File: src/rtl/wasm_pkg.sv
// Shared types for the WASM import host bridge: FSM state encoding and the
// captured import request (id, four 32-bit args, return PC).
package wasm_pkg;

   typedef enum logic [2:0] {
      IDLE   = 3'd0,
      REQ    = 3'd1,
      WAIT   = 3'd2,
      RESUME = 3'd3,
      DRAIN  = 3'd4,
      FAULT  = 3'd5
   } import_bridge_state_t;

   typedef struct packed {
      logic [15:0]       id;
      logic [3:0][31:0]  args;
      logic [31:0]       pc;
   } import_req_t;

endpackage

File: src/rtl/wasm_import_host_bridge.sv
// Bridges a halted CPU import call to a host request/response handshake and resumes the CPU.
// Optional WAIT-state response timeout is enabled by defining WASM_IMPORT_TIMEOUT_EN.
module wasm_import_host_bridge
   import wasm_pkg::*;
#(
   parameter int unsigned TIMEOUT_CYCLES = 65536
) (
   input  logic         clk,
   input  logic         rst,
   input  logic         cpu_ext_halted_i,
   input  logic [15:0]  cpu_import_id_i,
   input  logic [127:0] cpu_import_arg_i,
   input  logic [31:0]  cpu_saved_next_pc_i,
   output logic         ext_resume_o,
   output logic [31:0]  ext_resume_pc_o,
   output logic [31:0]  ext_resume_val_o,
   output logic         req_valid_o,
   input  logic         req_ready_i,
   output logic [15:0]  req_id_o,
   output logic [127:0] req_arg_o,
   input  logic         rsp_valid_i,
   output logic         rsp_ready_o,
   input  logic [31:0]  rsp_val_i,
   input  logic         rsp_err_i,
   output logic         fault_o,
   input  logic         fault_clr_i,
   output logic [31:0]  import_count_o
);

   import_bridge_state_t r_state;
   import_req_t          r_req;
   logic                 r_halted_prev;
   logic                 r_req_valid;
   logic                 r_rsp_ready;
   logic                 r_resume;
   logic [31:0]          r_resume_pc;
   logic [31:0]          r_resume_val;
   logic                 r_fault;
   logic [31:0]          r_count;
   logic                 w_halt_rise;

`ifdef WASM_IMPORT_TIMEOUT_EN
   localparam logic [31:0] LP_TIMEOUT_LAST = 32'(TIMEOUT_CYCLES - 1);
   logic [31:0]          r_wait_cnt;
`endif

   // Previous-halt register resets to 1 so a level held through reset is not an edge.
   assign w_halt_rise = cpu_ext_halted_i & ~r_halted_prev;

   always_ff @(posedge clk) begin
      if (rst) begin
         r_state       <= IDLE;
         r_req         <= '0;
         r_halted_prev <= 1'b1;
         r_req_valid   <= 1'b0;
         r_rsp_ready   <= 1'b0;
         r_resume      <= 1'b0;
         r_resume_pc   <= '0;
         r_resume_val  <= '0;
         r_fault       <= 1'b0;
         r_count       <= '0;
`ifdef WASM_IMPORT_TIMEOUT_EN
         r_wait_cnt    <= '0;
`endif
      end else begin
         r_halted_prev <= cpu_ext_halted_i;
         r_resume      <= 1'b0;
         r_resume_pc   <= '0;
         r_resume_val  <= '0;
         case (r_state)
            IDLE: begin
               if (w_halt_rise) begin
                  r_req.id   <= cpu_import_id_i;
                  r_req.args <= cpu_import_arg_i;
                  r_req.pc   <= cpu_saved_next_pc_i;
                  r_state    <= REQ;
               end
            end
            REQ: begin
               if (r_req_valid && req_ready_i) begin
                  r_req_valid <= 1'b0;
                  r_rsp_ready <= 1'b1;
                  r_state     <= WAIT;
`ifdef WASM_IMPORT_TIMEOUT_EN
                  r_wait_cnt  <= '0;
`endif
               end else begin
                  r_req_valid <= 1'b1;
               end
            end
            WAIT: begin
               if (rsp_valid_i) begin
                  r_rsp_ready <= 1'b0;
                  if (rsp_err_i) begin
                     r_fault <= 1'b1;
                     r_state <= FAULT;
                  end else begin
                     r_resume     <= 1'b1;
                     r_resume_pc  <= r_req.pc;
                     r_resume_val <= rsp_val_i;
                     r_count      <= r_count + 32'd1;
                     r_state      <= RESUME;
                  end
               end
`ifdef WASM_IMPORT_TIMEOUT_EN
               else if (r_wait_cnt == LP_TIMEOUT_LAST) begin
                  r_rsp_ready <= 1'b0;
                  r_fault     <= 1'b1;
                  r_state     <= FAULT;
               end else begin
                  r_wait_cnt <= r_wait_cnt + 32'd1;
               end
`endif
            end
            RESUME: begin
               r_state <= DRAIN;
            end
            DRAIN: begin
               if (!cpu_ext_halted_i) begin
                  r_state <= IDLE;
               end
            end
            FAULT: begin
               if (fault_clr_i) begin
                  r_fault <= 1'b0;
                  r_state <= DRAIN;
               end
            end
            default: begin
               r_state <= IDLE;
            end
         endcase
      end
   end

   assign ext_resume_o     = r_resume;
   assign ext_resume_pc_o  = r_resume_pc;
   assign ext_resume_val_o = r_resume_val;
   assign req_valid_o      = r_req_valid;
   assign req_id_o         = r_req.id;
   assign req_arg_o        = r_req.args;
   assign rsp_ready_o      = r_rsp_ready;
   assign fault_o          = r_fault;
   assign import_count_o   = r_count;

endmodule

File: config.mk
export PLATFORM = ihp-sg13g2
export DESIGN_NAME = wasm_import_host_bridge
export DESIGN_NICKNAME = d
export VERILOG_FILES = /design/src/rtl/wasm_pkg.sv /design/src/rtl/wasm_import_host_bridge.sv
export SDC_FILE = /design/constraint.sdc
export NUM_CORES = 1
export LEC_CHECK = 0
export ABC_AREA = 1
export BUFFER_PORTS_ARGS = -buffer_cell sg13g2_buf_2
export CAP_MARGIN = 25
export CORE_MARGIN = 22
export CORE_UTILIZATION = 43
export DETAILED_ROUTE_END_ITERATION = 16
export PLACE_DENSITY_LB_ADDON = 0.05
export SLEW_MARGIN = 20
export SYNTH_ARGS = -nofsm -noshare
export SYNTH_HDL_FRONTEND = slang
export SYNTH_SLANG_ARGS = --single-unit
File: constraint.sdc
create_clock -name clk -period 1.85 [get_ports clk]
set_clock_uncertainty 0.2 [all_clocks]
set_input_delay 0.4625 -clock clk [delete_from_list [all_inputs] [get_ports clk]]
set_output_delay 0.4625 -clock clk [all_outputs]
set_load 0.05 [all_outputs]
---- Word level (Yosys, flattened, before mapping) ----
Index checks and enable logic that the tools add are counted.
word-level totals
  flip-flop bits (word level) ............. 280
  latch bits .............................. 0
  bits in writable memories ............... 0
  memories kept ........................... 0
  word-level logic and storage cells ...... 59
  input bits .............................. 215
  output and inout port bits .............. 244
  ROM bits ................................ 0
cells by class
  $lt $le $gt $ge ......................... 0
  add/subtract/negate cells ............... 1
  multipliers ............................. 0
  bitwise logic cells ..................... 5
  muxes and demuxes ....................... 16
  reductions and logical operators ........ 11
  equal/unequal tests ..................... 11
  div/mod/pow operators ................... 0
  shift-type cells ........................ 0
operators by type and width
  kind                     number
  $add A32 B1 Y32 const B  1
  $mux W3                  6
  $pmux W3 S6              1
  $ne A2 B2 Y1 const B     6
  $mux W1                  7
  $eq A3 B2 Y1 const B     2
  $eq A3 B3 Y1 const B     2
  $reduce_and A3 Y1        2
  $reduce_and A5 Y1        1
  $not A1 Y1               4
  $pmux W1 S2              2
  $reduce_and A4 Y1        1
  $reduce_bool A2 Y1       2
  $reduce_or A4 Y1         1
  $eq A3 B1 Y1 const B     1
  $logic_not A3 Y1         1
  $reduce_or A3 Y1         1
  $reduce_and A2 Y1        1
  $and A1 B1 Y1            1
  $logic_and A1 B1 Y1      1

---- Logic depth before layout (Yosys ltp) ----
Gate-level depths: netlist of the first run.
  word-level depth ........................ 4
  depth in mapped cells ................... 11
  mapped depth without buffers ............ 11

---- Worst setup path before layout of the first run ----
Ideal clock, no wire load.
  kind .................................... input to register
  start point ............................. input port rsp_err_i
  end point ............................... register r_count[29], in the netlist import_count_o[29]
  path buffers ............................ 2
  data arrival time ....................... 1309 ps
  data required time ...................... 1529 ps
  setup time .............................. 121 ps
  slack ................................... 220 ps
  stages on the path ...................... 10
  cells stage by stage .................... inv_1 > nand4_1 > buf_4 > nor3_2 > nand4_1 > buf_2 > nor3_2 > nand2_1 > nand2b_1 > nor2b_1
on the way
  longest elaborated chain between the ends .. 2
RTL lines
  element                             RTL line                        source
  start, declared                     wasm_import_host_bridge.sv:24   input logic rsp_err_i,
  $not A1 Y1 (no source line)         n/a
  $reduce_and A3 Y1 (no source line)  n/a
  end signal, assigned                wasm_import_host_bridge.sv:101  r_count <= r_count + 32'd1;
  end, declared                       wasm_import_host_bridge.sv:39   logic [31:0] r_count;
No other way between the ends.
A chain may end at the register's enable or synchronous reset.

---- Final worst setup path of the first run ----
  start point ............................. register r_state[0]
  end point ............................... register r_count[9], in the netlist import_count_o[9]
on the way
  longest elaborated chain between the ends .. 2
RTL lines
  element                             RTL line                       source
  start, declared                     wasm_import_host_bridge.sv:30  import_bridge_state_t r_state;
  start signal, assigned              wasm_import_host_bridge.sv:52  r_state <= IDLE;
  start signal, assigned              wasm_import_host_bridge.sv:76  r_state <= REQ;
  start signal, assigned              wasm_import_host_bridge.sv:83  r_state <= WAIT;
  $eq A3 B2 Y1                        wasm_import_host_bridge.sv:70  case (r_state)
  $reduce_and A3 Y1 (no source line)  n/a
No other way between the ends.

==> reports/metrics.yaml, run 1 <==
postPlaceCellArea_sq_mm: 0.0274
hpwl_mm: 43.3
fmax_mhz: 630
postCtsHoldBufs: 0
initial_core_util_pct: 43.3
ff2ff_setup_slack_ns: 0.26
cts_tree: "done"
use_metal3_pct: 14.2
hold_path_class: "reg2reg"
yosysWarnings: 1
hold_ws_ns: 0.0634
synth-seq-cells: 280
regToRegStartpoint: "r_state[0]"
dr.pass1.iters: 6
place_congestion: 0.596
arrival_ns: 1.55
cts_setup_buffers: 0
num_antenna_cells: 0
h-tree-depth: 3
rsz0062_at_grt: "no"
grt_most_used_layer: "Metal2"
ff2ff_path_depth: 10
antenna_found_initial: 0
ys_types: 25
fin_tns_setup_ns: 0
setup_viol: 0
root_buffer: "buf_8"
cts_buffer_depth: 3
period_share_pct: 85.8
leakagePower_uw: 1.45
period_needed_ns: 1.59
maxSlewHeadroom_pct: 92.6
die-width_um: 268
first_global_vias: 9924
fin_area_sq_mm: 0.0294
grt_use_metal4_pct: 0.144
critPathMaxFanout: 7
drt_wl_total_mm: 51.4
ys_seq_area_share_pct: 63.4
hold_viol: 0
io_buffers: 458
nets: 2217
final_common_cell: "buf_2"
crit_type: "reg2reg"
required_ns: 1.81
r2r_end: "import_count_o[9]"
metal2_usage_pct: 23.0
overflow: 0
maxSlewViolCount: 0
synth_area_sq_mm: 0.0216
rows: 59
hold_end: "ext_resume_pc_o[25]"
worstSetupEndpointType: "register"
drive_gt1_share_pct: 27.3
grt_use_total_pct: 9.10
initialDrtViolationCount: 371
io_pins: 459
synth.avg_cell_area_sq_um: 16.7
cts_num_sinks: 280
cts_resized: 0
dr_total_vias: 9654
grt_pass1_wl_mm: 73.7
well_tap_count: 0
worst_slack_ns: 0.263
ant_nets: 0
startpoint_type: "register"
drcViolationCount: 0
worstMarginPinSlew_ns: 0.187
numCtsBuffers: 44
cellPowerDensity_mw_per_mm2: 553
min_path_cells: 2
status: "complete, no violations"
dp_slack_ns: 0.0154
min_from: "r_req[25]"
netlist_instances: 1294
viasPerCell: 4.81
drv_cap: 0
ir_drop_mv: 12.8
syn_to_final_growth_pct: 36.0
clkTransAtPathRegs_ns: 0.03
drv_fanout: 0
die_height_um: 268
dieArea_sq_mm: 0.0720
layout_common_cells: "buf_2, dfrbpq_1, tiehi"
drt-wirelength-per-cell_um: 25.6
clock_latency_ns: 0.31
grt_max_degree: 9
core_sq_mm: 0.0500
worst max-delay path by stage:
stage / start / slack (ns) / end
3_3_place_gp: rsp_err_i / 0.03 / ext_resume_val_o[4]
2_1_floorplan: rsp_err_i / 0.22 / import_count_o[29]
4_1_cts: import_count_o[4] / 0.25 / import_count_o[31]
6_report: r_state[0] / 0.26 / import_count_o[9]
3_5_place_dp: rsp_err_i / 0.02 / import_count_o[9]
5_1_grt: r_state[0] / 0.10 / import_count_o[9]
sequential cells by signal (all words and copies together) (netlist names):
name	count
r_req	32
import_count_o	32
req_id_o	16
r_state	3
rsp_ready_o	1
req_valid_o	1
ext_resume_val_o	32
ext_resume_o	1
r_halted_prev	1
fault_o	1
ext_resume_pc_o	32
req_arg_o	128
cells in the mapped netlist (all sizes together):
master	n	area, sq um
nand2b	2	23.6
nor4	1	21.8
nand3	7	63.5
inv	220	1200
tiehi	1	7.26
nor2	69	512
nand4	5	54.4
and2	2	18.1
nor3	29	292
o21ai	185	1680
nand2	35	261
a22oi	1	10.8
a221oi	1	14.5
dfrbpq	280	13700
buf	216	1580
nor2b	45	415
a21oi	193	1750
a21o	2	25.4
report_power, final:
part / switching, uW / total (uW) / internal, uW
registers: 149 / 9020 / 8880
clock network: 1770 / 5250 / 3490
logic: 1400 / 2010 / 610
layout make-up:
class                      count  area (sq um)
clock buffer                  49          2030
fill                        2743         20600
inverter                     220          1200
multi-input combinational    577          5140
sequential                   280         13700
tie                          280          2030
timing repair buffer         599          5310
cells by family after synthesis:
kind of cell	count (synthesis)	synth area share, %
buf+inv	436	12.8
other cells	1	0.0335
compound gates	382	16.1
simple gates	195	7.68
flops	280	63.4
stage by stage:
step / std cells / util, % / power [uW]
floorplan: 1573 / - / 10400
global placement: 1954 / 54.8 / 11100
detailed placement: 1956 / 54.8 / 11100
CTS: 2005 / 58.9 / 16400
global route: 2005 / 58.9 / 16800
finish: 2005 / 58.9 / 16300
per-layer routing:
metal   vias up  routed length, um
Metal3      127              22100
Metal5        -                  0
Metal4        0               1320
Metal1     5341                  -
Metal2     4186              27900
critical path, stage by stage, from the launching register on:
cell,delay [ns]
dfrbpq_1,0.22
nor2_2,0.12
nand4_1,0.18
buf_2,0.16
nor4_2,0.13
nand2_2,0.07
nor2b_1,0.09
nand2_1,0.08
nor2b_1,0.09
nor2_1,0.05
nor3_1,0.08
No activity file was read; power rests on OpenSTA's default activity.
==> inputs of run 2 (changes only) <==
- CORE_UTILIZATION: 43 -> 30
==> reports/metrics.yaml, run 2 (synthesized netlist as in run 1, its figures left out) <==
clkTransAtPathRegs_ns: 0.03
initialDrtViolationCount: 383
post-route-util_pct: 41.5
period_share_pct: 87.8
startpoint_type: "register"
ir_drop_mv: 8.83
die-width_um: 313
cts_tree: "done"
io_buffers: 458
period_needed_ns: 1.62
min_from: "r_req[10]"
io_pins: 459
crit_type: "reg2reg"
worstSetupEndpointType: "register"
drv_cap: 0
dr.pass1.iters: 4
drt-wirelength-per-cell_um: 27.4
min_path_cells: 2
cts_setup_buffers: 0
cts_buffer_depth: 3
drive_gt1_share_pct: 27.7
drt_wl_total_mm: 55.0
hold_viol: 0
ff2ff_setup_slack_ns: 0.23
die_height_um: 313
rows: 70
fin_area_sq_mm: 0.0295
viasPerCell: 4.80
first_global_vias: 10254
cts_resized: 0
grt_use_total_pct: 7.19
ff2ff_path_depth: 7
cellPowerDensity_mw_per_mm2: 555
final_common_cell: "buf_2"
antenna_found_initial: 0
r2r_end: "import_count_o[21]"
postPlaceCellArea_sq_mm: 0.0274
leakagePower_uw: 2.73
rsz0062_at_grt: "no"
worstMarginPinSlew_ns: 0.253
h-tree-depth: 3
required_ns: 1.86
maxSlewHeadroom_pct: 89.9
status: "complete, no violations"
drv_fanout: 0
drcViolationCount: 0
dr_total_vias: 9624
grt_pass1_wl_mm: 77.7
hold_path_class: "reg2reg"
maxSlewViolCount: 0
well_tap_count: 0
num_antenna_cells: 0
overflow: 0
largest_reg_flops: 128
place_congestion: 0.596
root_buffer: "buf_8"
hold_ws_ns: 0.0675
clock_latency_ns: 0.32
dieArea_sq_mm: 0.0977
grt_max_degree: 9
hold_end: "ext_resume_pc_o[10]"
setup_viol: 0
regToRegStartpoint: "r_state[0]"
nets: 2217
layout_common_cells: "buf_2, dfrbpq_1, tiehi"
cts_num_sinks: 280
critPathMaxFanout: 5
numCtsBuffers: 44
ant_nets: 0
core_sq_mm: 0.0710
arrival_ns: 1.63
syn_to_final_growth_pct: 36.1
initial_core_util_pct: 30.5
postCtsHoldBufs: 0
hpwl_mm: 45.7
fmax_mhz: 616
run 2: cell count changes in the layout (fill, tap and decap cells not counted):
cell / change
nor2_2: +1
inv_2: +1
buf_2: +2
inv_1: -1
buf_4: +5
nor2_1: -1
buf_1: -6
buf_8: -1
run 2: worst max path at each step:
stage / from / end / slack [ns] / cells after the start
6_report: r_state[0] / import_count_o[21] / 0.23 / 7
5_1_grt: r_state[0] / import_count_o[21] / 0.08 / 7
4_1_cts: r_state[0] / ext_resume_val_o[23] / 0.06 / 8
3_5_place_dp: rsp_err_i / ext_resume_val_o[23] / -0.14 / 9
3_3_place_gp: rsp_err_i / ext_resume_pc_o[20] / -0.13 / 9
2_1_floorplan: rsp_err_i / import_count_o[29] / 0.22 / 10
run 2: layer usage:
metal   vias up  routed length, um  global-route usage [%]
Metal4        0                958                  0.0524
Metal3       88              25700                    12.2
Metal1     5345                  -                       -
Metal5        -                  0                       0
Metal2     4191              28300                    17.0
run 2: cell type report:
type,instances,area (sq um)
Clock buffer,49,2030
Fill cell,4513,41500
Inverter,220,1200
Multi-Input combinational cell,577,5150
Sequential cell,280,13700
Tie cell,280,2030
Timing Repair Buffer,599,5330
run 2: metrics by stage:
| stage | std cells | TNS [ns] | setup WS, ns | power [uW] |
|---|---|---|---|---|
| floorplan | 1573 | 0 | 0.220 | 10400 |
| global placement | 1955 | -5.10 | -0.129 | 11100 |
| detailed placement | 1956 | -4.69 | -0.141 | 11100 |
| CTS | 2005 | 0 | 0.0629 | 16500 |
| global route | 2005 | 0 | 0.0772 | 16900 |
| finish | 2005 | 0 | 0.226 | 16300 |
run 2: power by group:
| group | switching (uW) | internal [uW] |
|---|---|---|
| sequential | 144 | 8870 |
| clock | 1820 | 3490 |
| combinational | 1400 | 617 |
| total | 3360 | 13000 |
run 2: worst max-delay path, cell delays in order, from the launching register on:
cell and delay, ns:
dfrbpq_1 0.21, nor2_2 0.13, nand4_1 0.21, nor3_2 0.12
nand4_1 0.24, nor2_1 0.22, a21oi_1 0.10, nor2b_1 0.08
==> inputs of run 3 (changes only) <==
==> constraint.sdc (replaced) <==
create_clock -name clk -period 1.85 [get_ports clk]
set_clock_uncertainty 0.2 [all_clocks]
set_input_delay 0.185 -clock clk [delete_from_list [all_inputs] [get_ports clk]]
set_output_delay 0.185 -clock clk [all_outputs]
set_load 0.05 [all_outputs]
==> reports/metrics.yaml, run 3 (synthesized netlist as in run 1, its figures left out) <==
status: "complete, no violations"
largest_reg_flops: 128
io_pins: 459
dr_wl_metal4_mm: 1.17
max_stage_delay_ns: 0.39
ff2ff_path_depth: 7
overflow: 0
maxSlewHeadroom_pct: 91.5
initialDrtViolationCount: 377
drcViolationCount: 0
min_path_cells: 5
dr_total_vias: 10531
cp-startpoint: "r_state[0]"
cts_buffer_depth: 3
fillCellCount: 4276
cts_tree: "done"
register_area_sq_mm: 0.0137
crit_path_top_delay_cell: "dlygate4sd3_1"
die-width_um: 313
hold_path_class: "in2reg"
nets: 2422
h-tree-depth: 3
drt_wl_total_mm: 57.5
drive_gt1_share_pct: 24.2
dieArea_sq_mm: 0.0977
place_congestion: 0.595
dr.pass1.iters: 4
syn_to_final_growth_pct: 51.5
critPathBufInv: 2
crit_type: "reg2reg"
drv_fanout: 0
r2r_end: "fault_o"
root_buffer: "buf_8"
period_share_pct: 94.0
cp_top_family: "buffers and inverters"
worstSetupEndpointType: "register"
well_tap_count: 0
clkTransAtPathRegs_ns: 0.03
metal2_length_mm: 30.6
required_ns: 1.85
grt_pass1_wl_mm: 83.4
cellPowerDensity_mw_per_mm2: 508
ff2ff_setup_slack_ns: 0.11
numCtsBuffers: 44
rsz0062_at_grt: "no"
fin_tns_setup_ns: 0
multi_input_area_sq_mm: 0.00515
clock_latency_ns: 0.32
dp_slack_ns: 0.0640
worstMarginPinSlew_ns: 0.214
critPathMaxFanout: 5
io_buffers: 458
hpwl_mm: 45.6
period_needed_ns: 1.74
viasPerCell: 4.77
worst_slack_ns: 0.112
initial_core_util_pct: 30.5
startpoint_type: "register"
rows: 70
num_antenna_cells: 0
first_global_vias: 11081
drv_cap: 0
die_height_um: 313
cts_num_sinks: 280
min_from: "rsp_err_i"
antenna_found_initial: 0
layout_common_cells: "buf_2, dfrbpq_1, tiehi"
core_sq_mm: 0.0710
arrival_ns: 1.74
hold_viol: 0
cp_cell_sequence: "nor2_2 > nand2_1 > nor2_1 > a21oi_1 > dlygate4sd3_1 > nor2_1 > dlygate4sd3_1"
maxSlewViolCount: 0
final_common_cell: "buf_2"
hold_end: "r_state[2]"
ir_drop_mv: 10.7
drt-wirelength-per-cell_um: 26.0
leakagePower_uw: 2.61
setup_viol: 0
grt_max_degree: 9
regToRegStartpoint: "r_state[0]"
hold_ws_ns: 0.0570
route.metal3.wl_mm: 25.7
fmax_mhz: 575
grt_use_total_pct: 7.58
ant_nets: 0
-- run 3: changes by cell type in the layout (fill, tap and decap cells not counted) --
| cell | change |
|---|---|
| buf_1 | +11 |
| buf_2 | -11 |
| buf_4 | -8 |
| buf_8 | -1 |
| dlygate4sd3_1 | +214 |
| inv_1 | +1 |
| inv_2 | -1 |
-- run 3: worst register-to-register path, stage by stage (launching register included) --
cell and delay, ns:
dfrbpq_1 0.21, nor2_2 0.12, nand2_1 0.10, nor2_1 0.10, a21oi_1 0.07, dlygate4sd3_1 0.39, nor2_1 0.05, dlygate4sd3_1 0.37
-- run 3: worst max path at each step --
stage	endpoint	depth (start not counted)	slack, ns
2_1_floorplan	import_count_o[31]	7	0.30
3_3_place_gp	import_count_o[21]	9	0.13
3_5_place_dp	req_arg_o[37]	10	0.06
4_1_cts	req_arg_o[110]	11	0.06
5_1_grt	fault_o	7	0.02
6_report	fault_o	7	0.11
-- run 3: cell type report --
class / count / share of cell area, %
flip-flops and latches: 280 / 41.8
tie cells: 280 / 6.20
repair buffers: 804 / 26.4
multi-input cells: 577 / 15.7
inverters: 220 / 3.65
clock buffers: 49 / 6.18
-- run 3: repair_timing --
action | in CTS | in global routing
resized for setup | 0 | 1
hold endpoints to repair | 217 | 0
setup buffers | 0 | 2
hold buffers | 214 | 0
endpoints found under the setup margin | 0 | 17
-- run 3: report_power, final --
group | switching (uW) | total, uW | internal [uW]
logic | 1450 | 2280 | 839
clock network | 1850 | 5340 | 3490
registers | 148 | 9020 | 8870
-- run 3: stage by stage --
stage               cells  cell area (sq um)  util [%]  power (uW)
floorplan            1573              23700         -       10400
global placement     1944              27200      38.3       11100
detailed placement   1945              27200      38.4       11100
CTS                  2208              32800      46.1       16800
global route         2210              32800      46.2       17200
finish               2210              32800      46.2       16600
-- run 3: per-layer routing --
metal   up-vias  global-route usage, %  share of wire, %
Metal3      121                   12.2                45
Metal2     4657                   18.6                53
Metal4        2                  0.109               2.0
Metal5        -                      0            0.0070
Metal1     5751                      -                 -
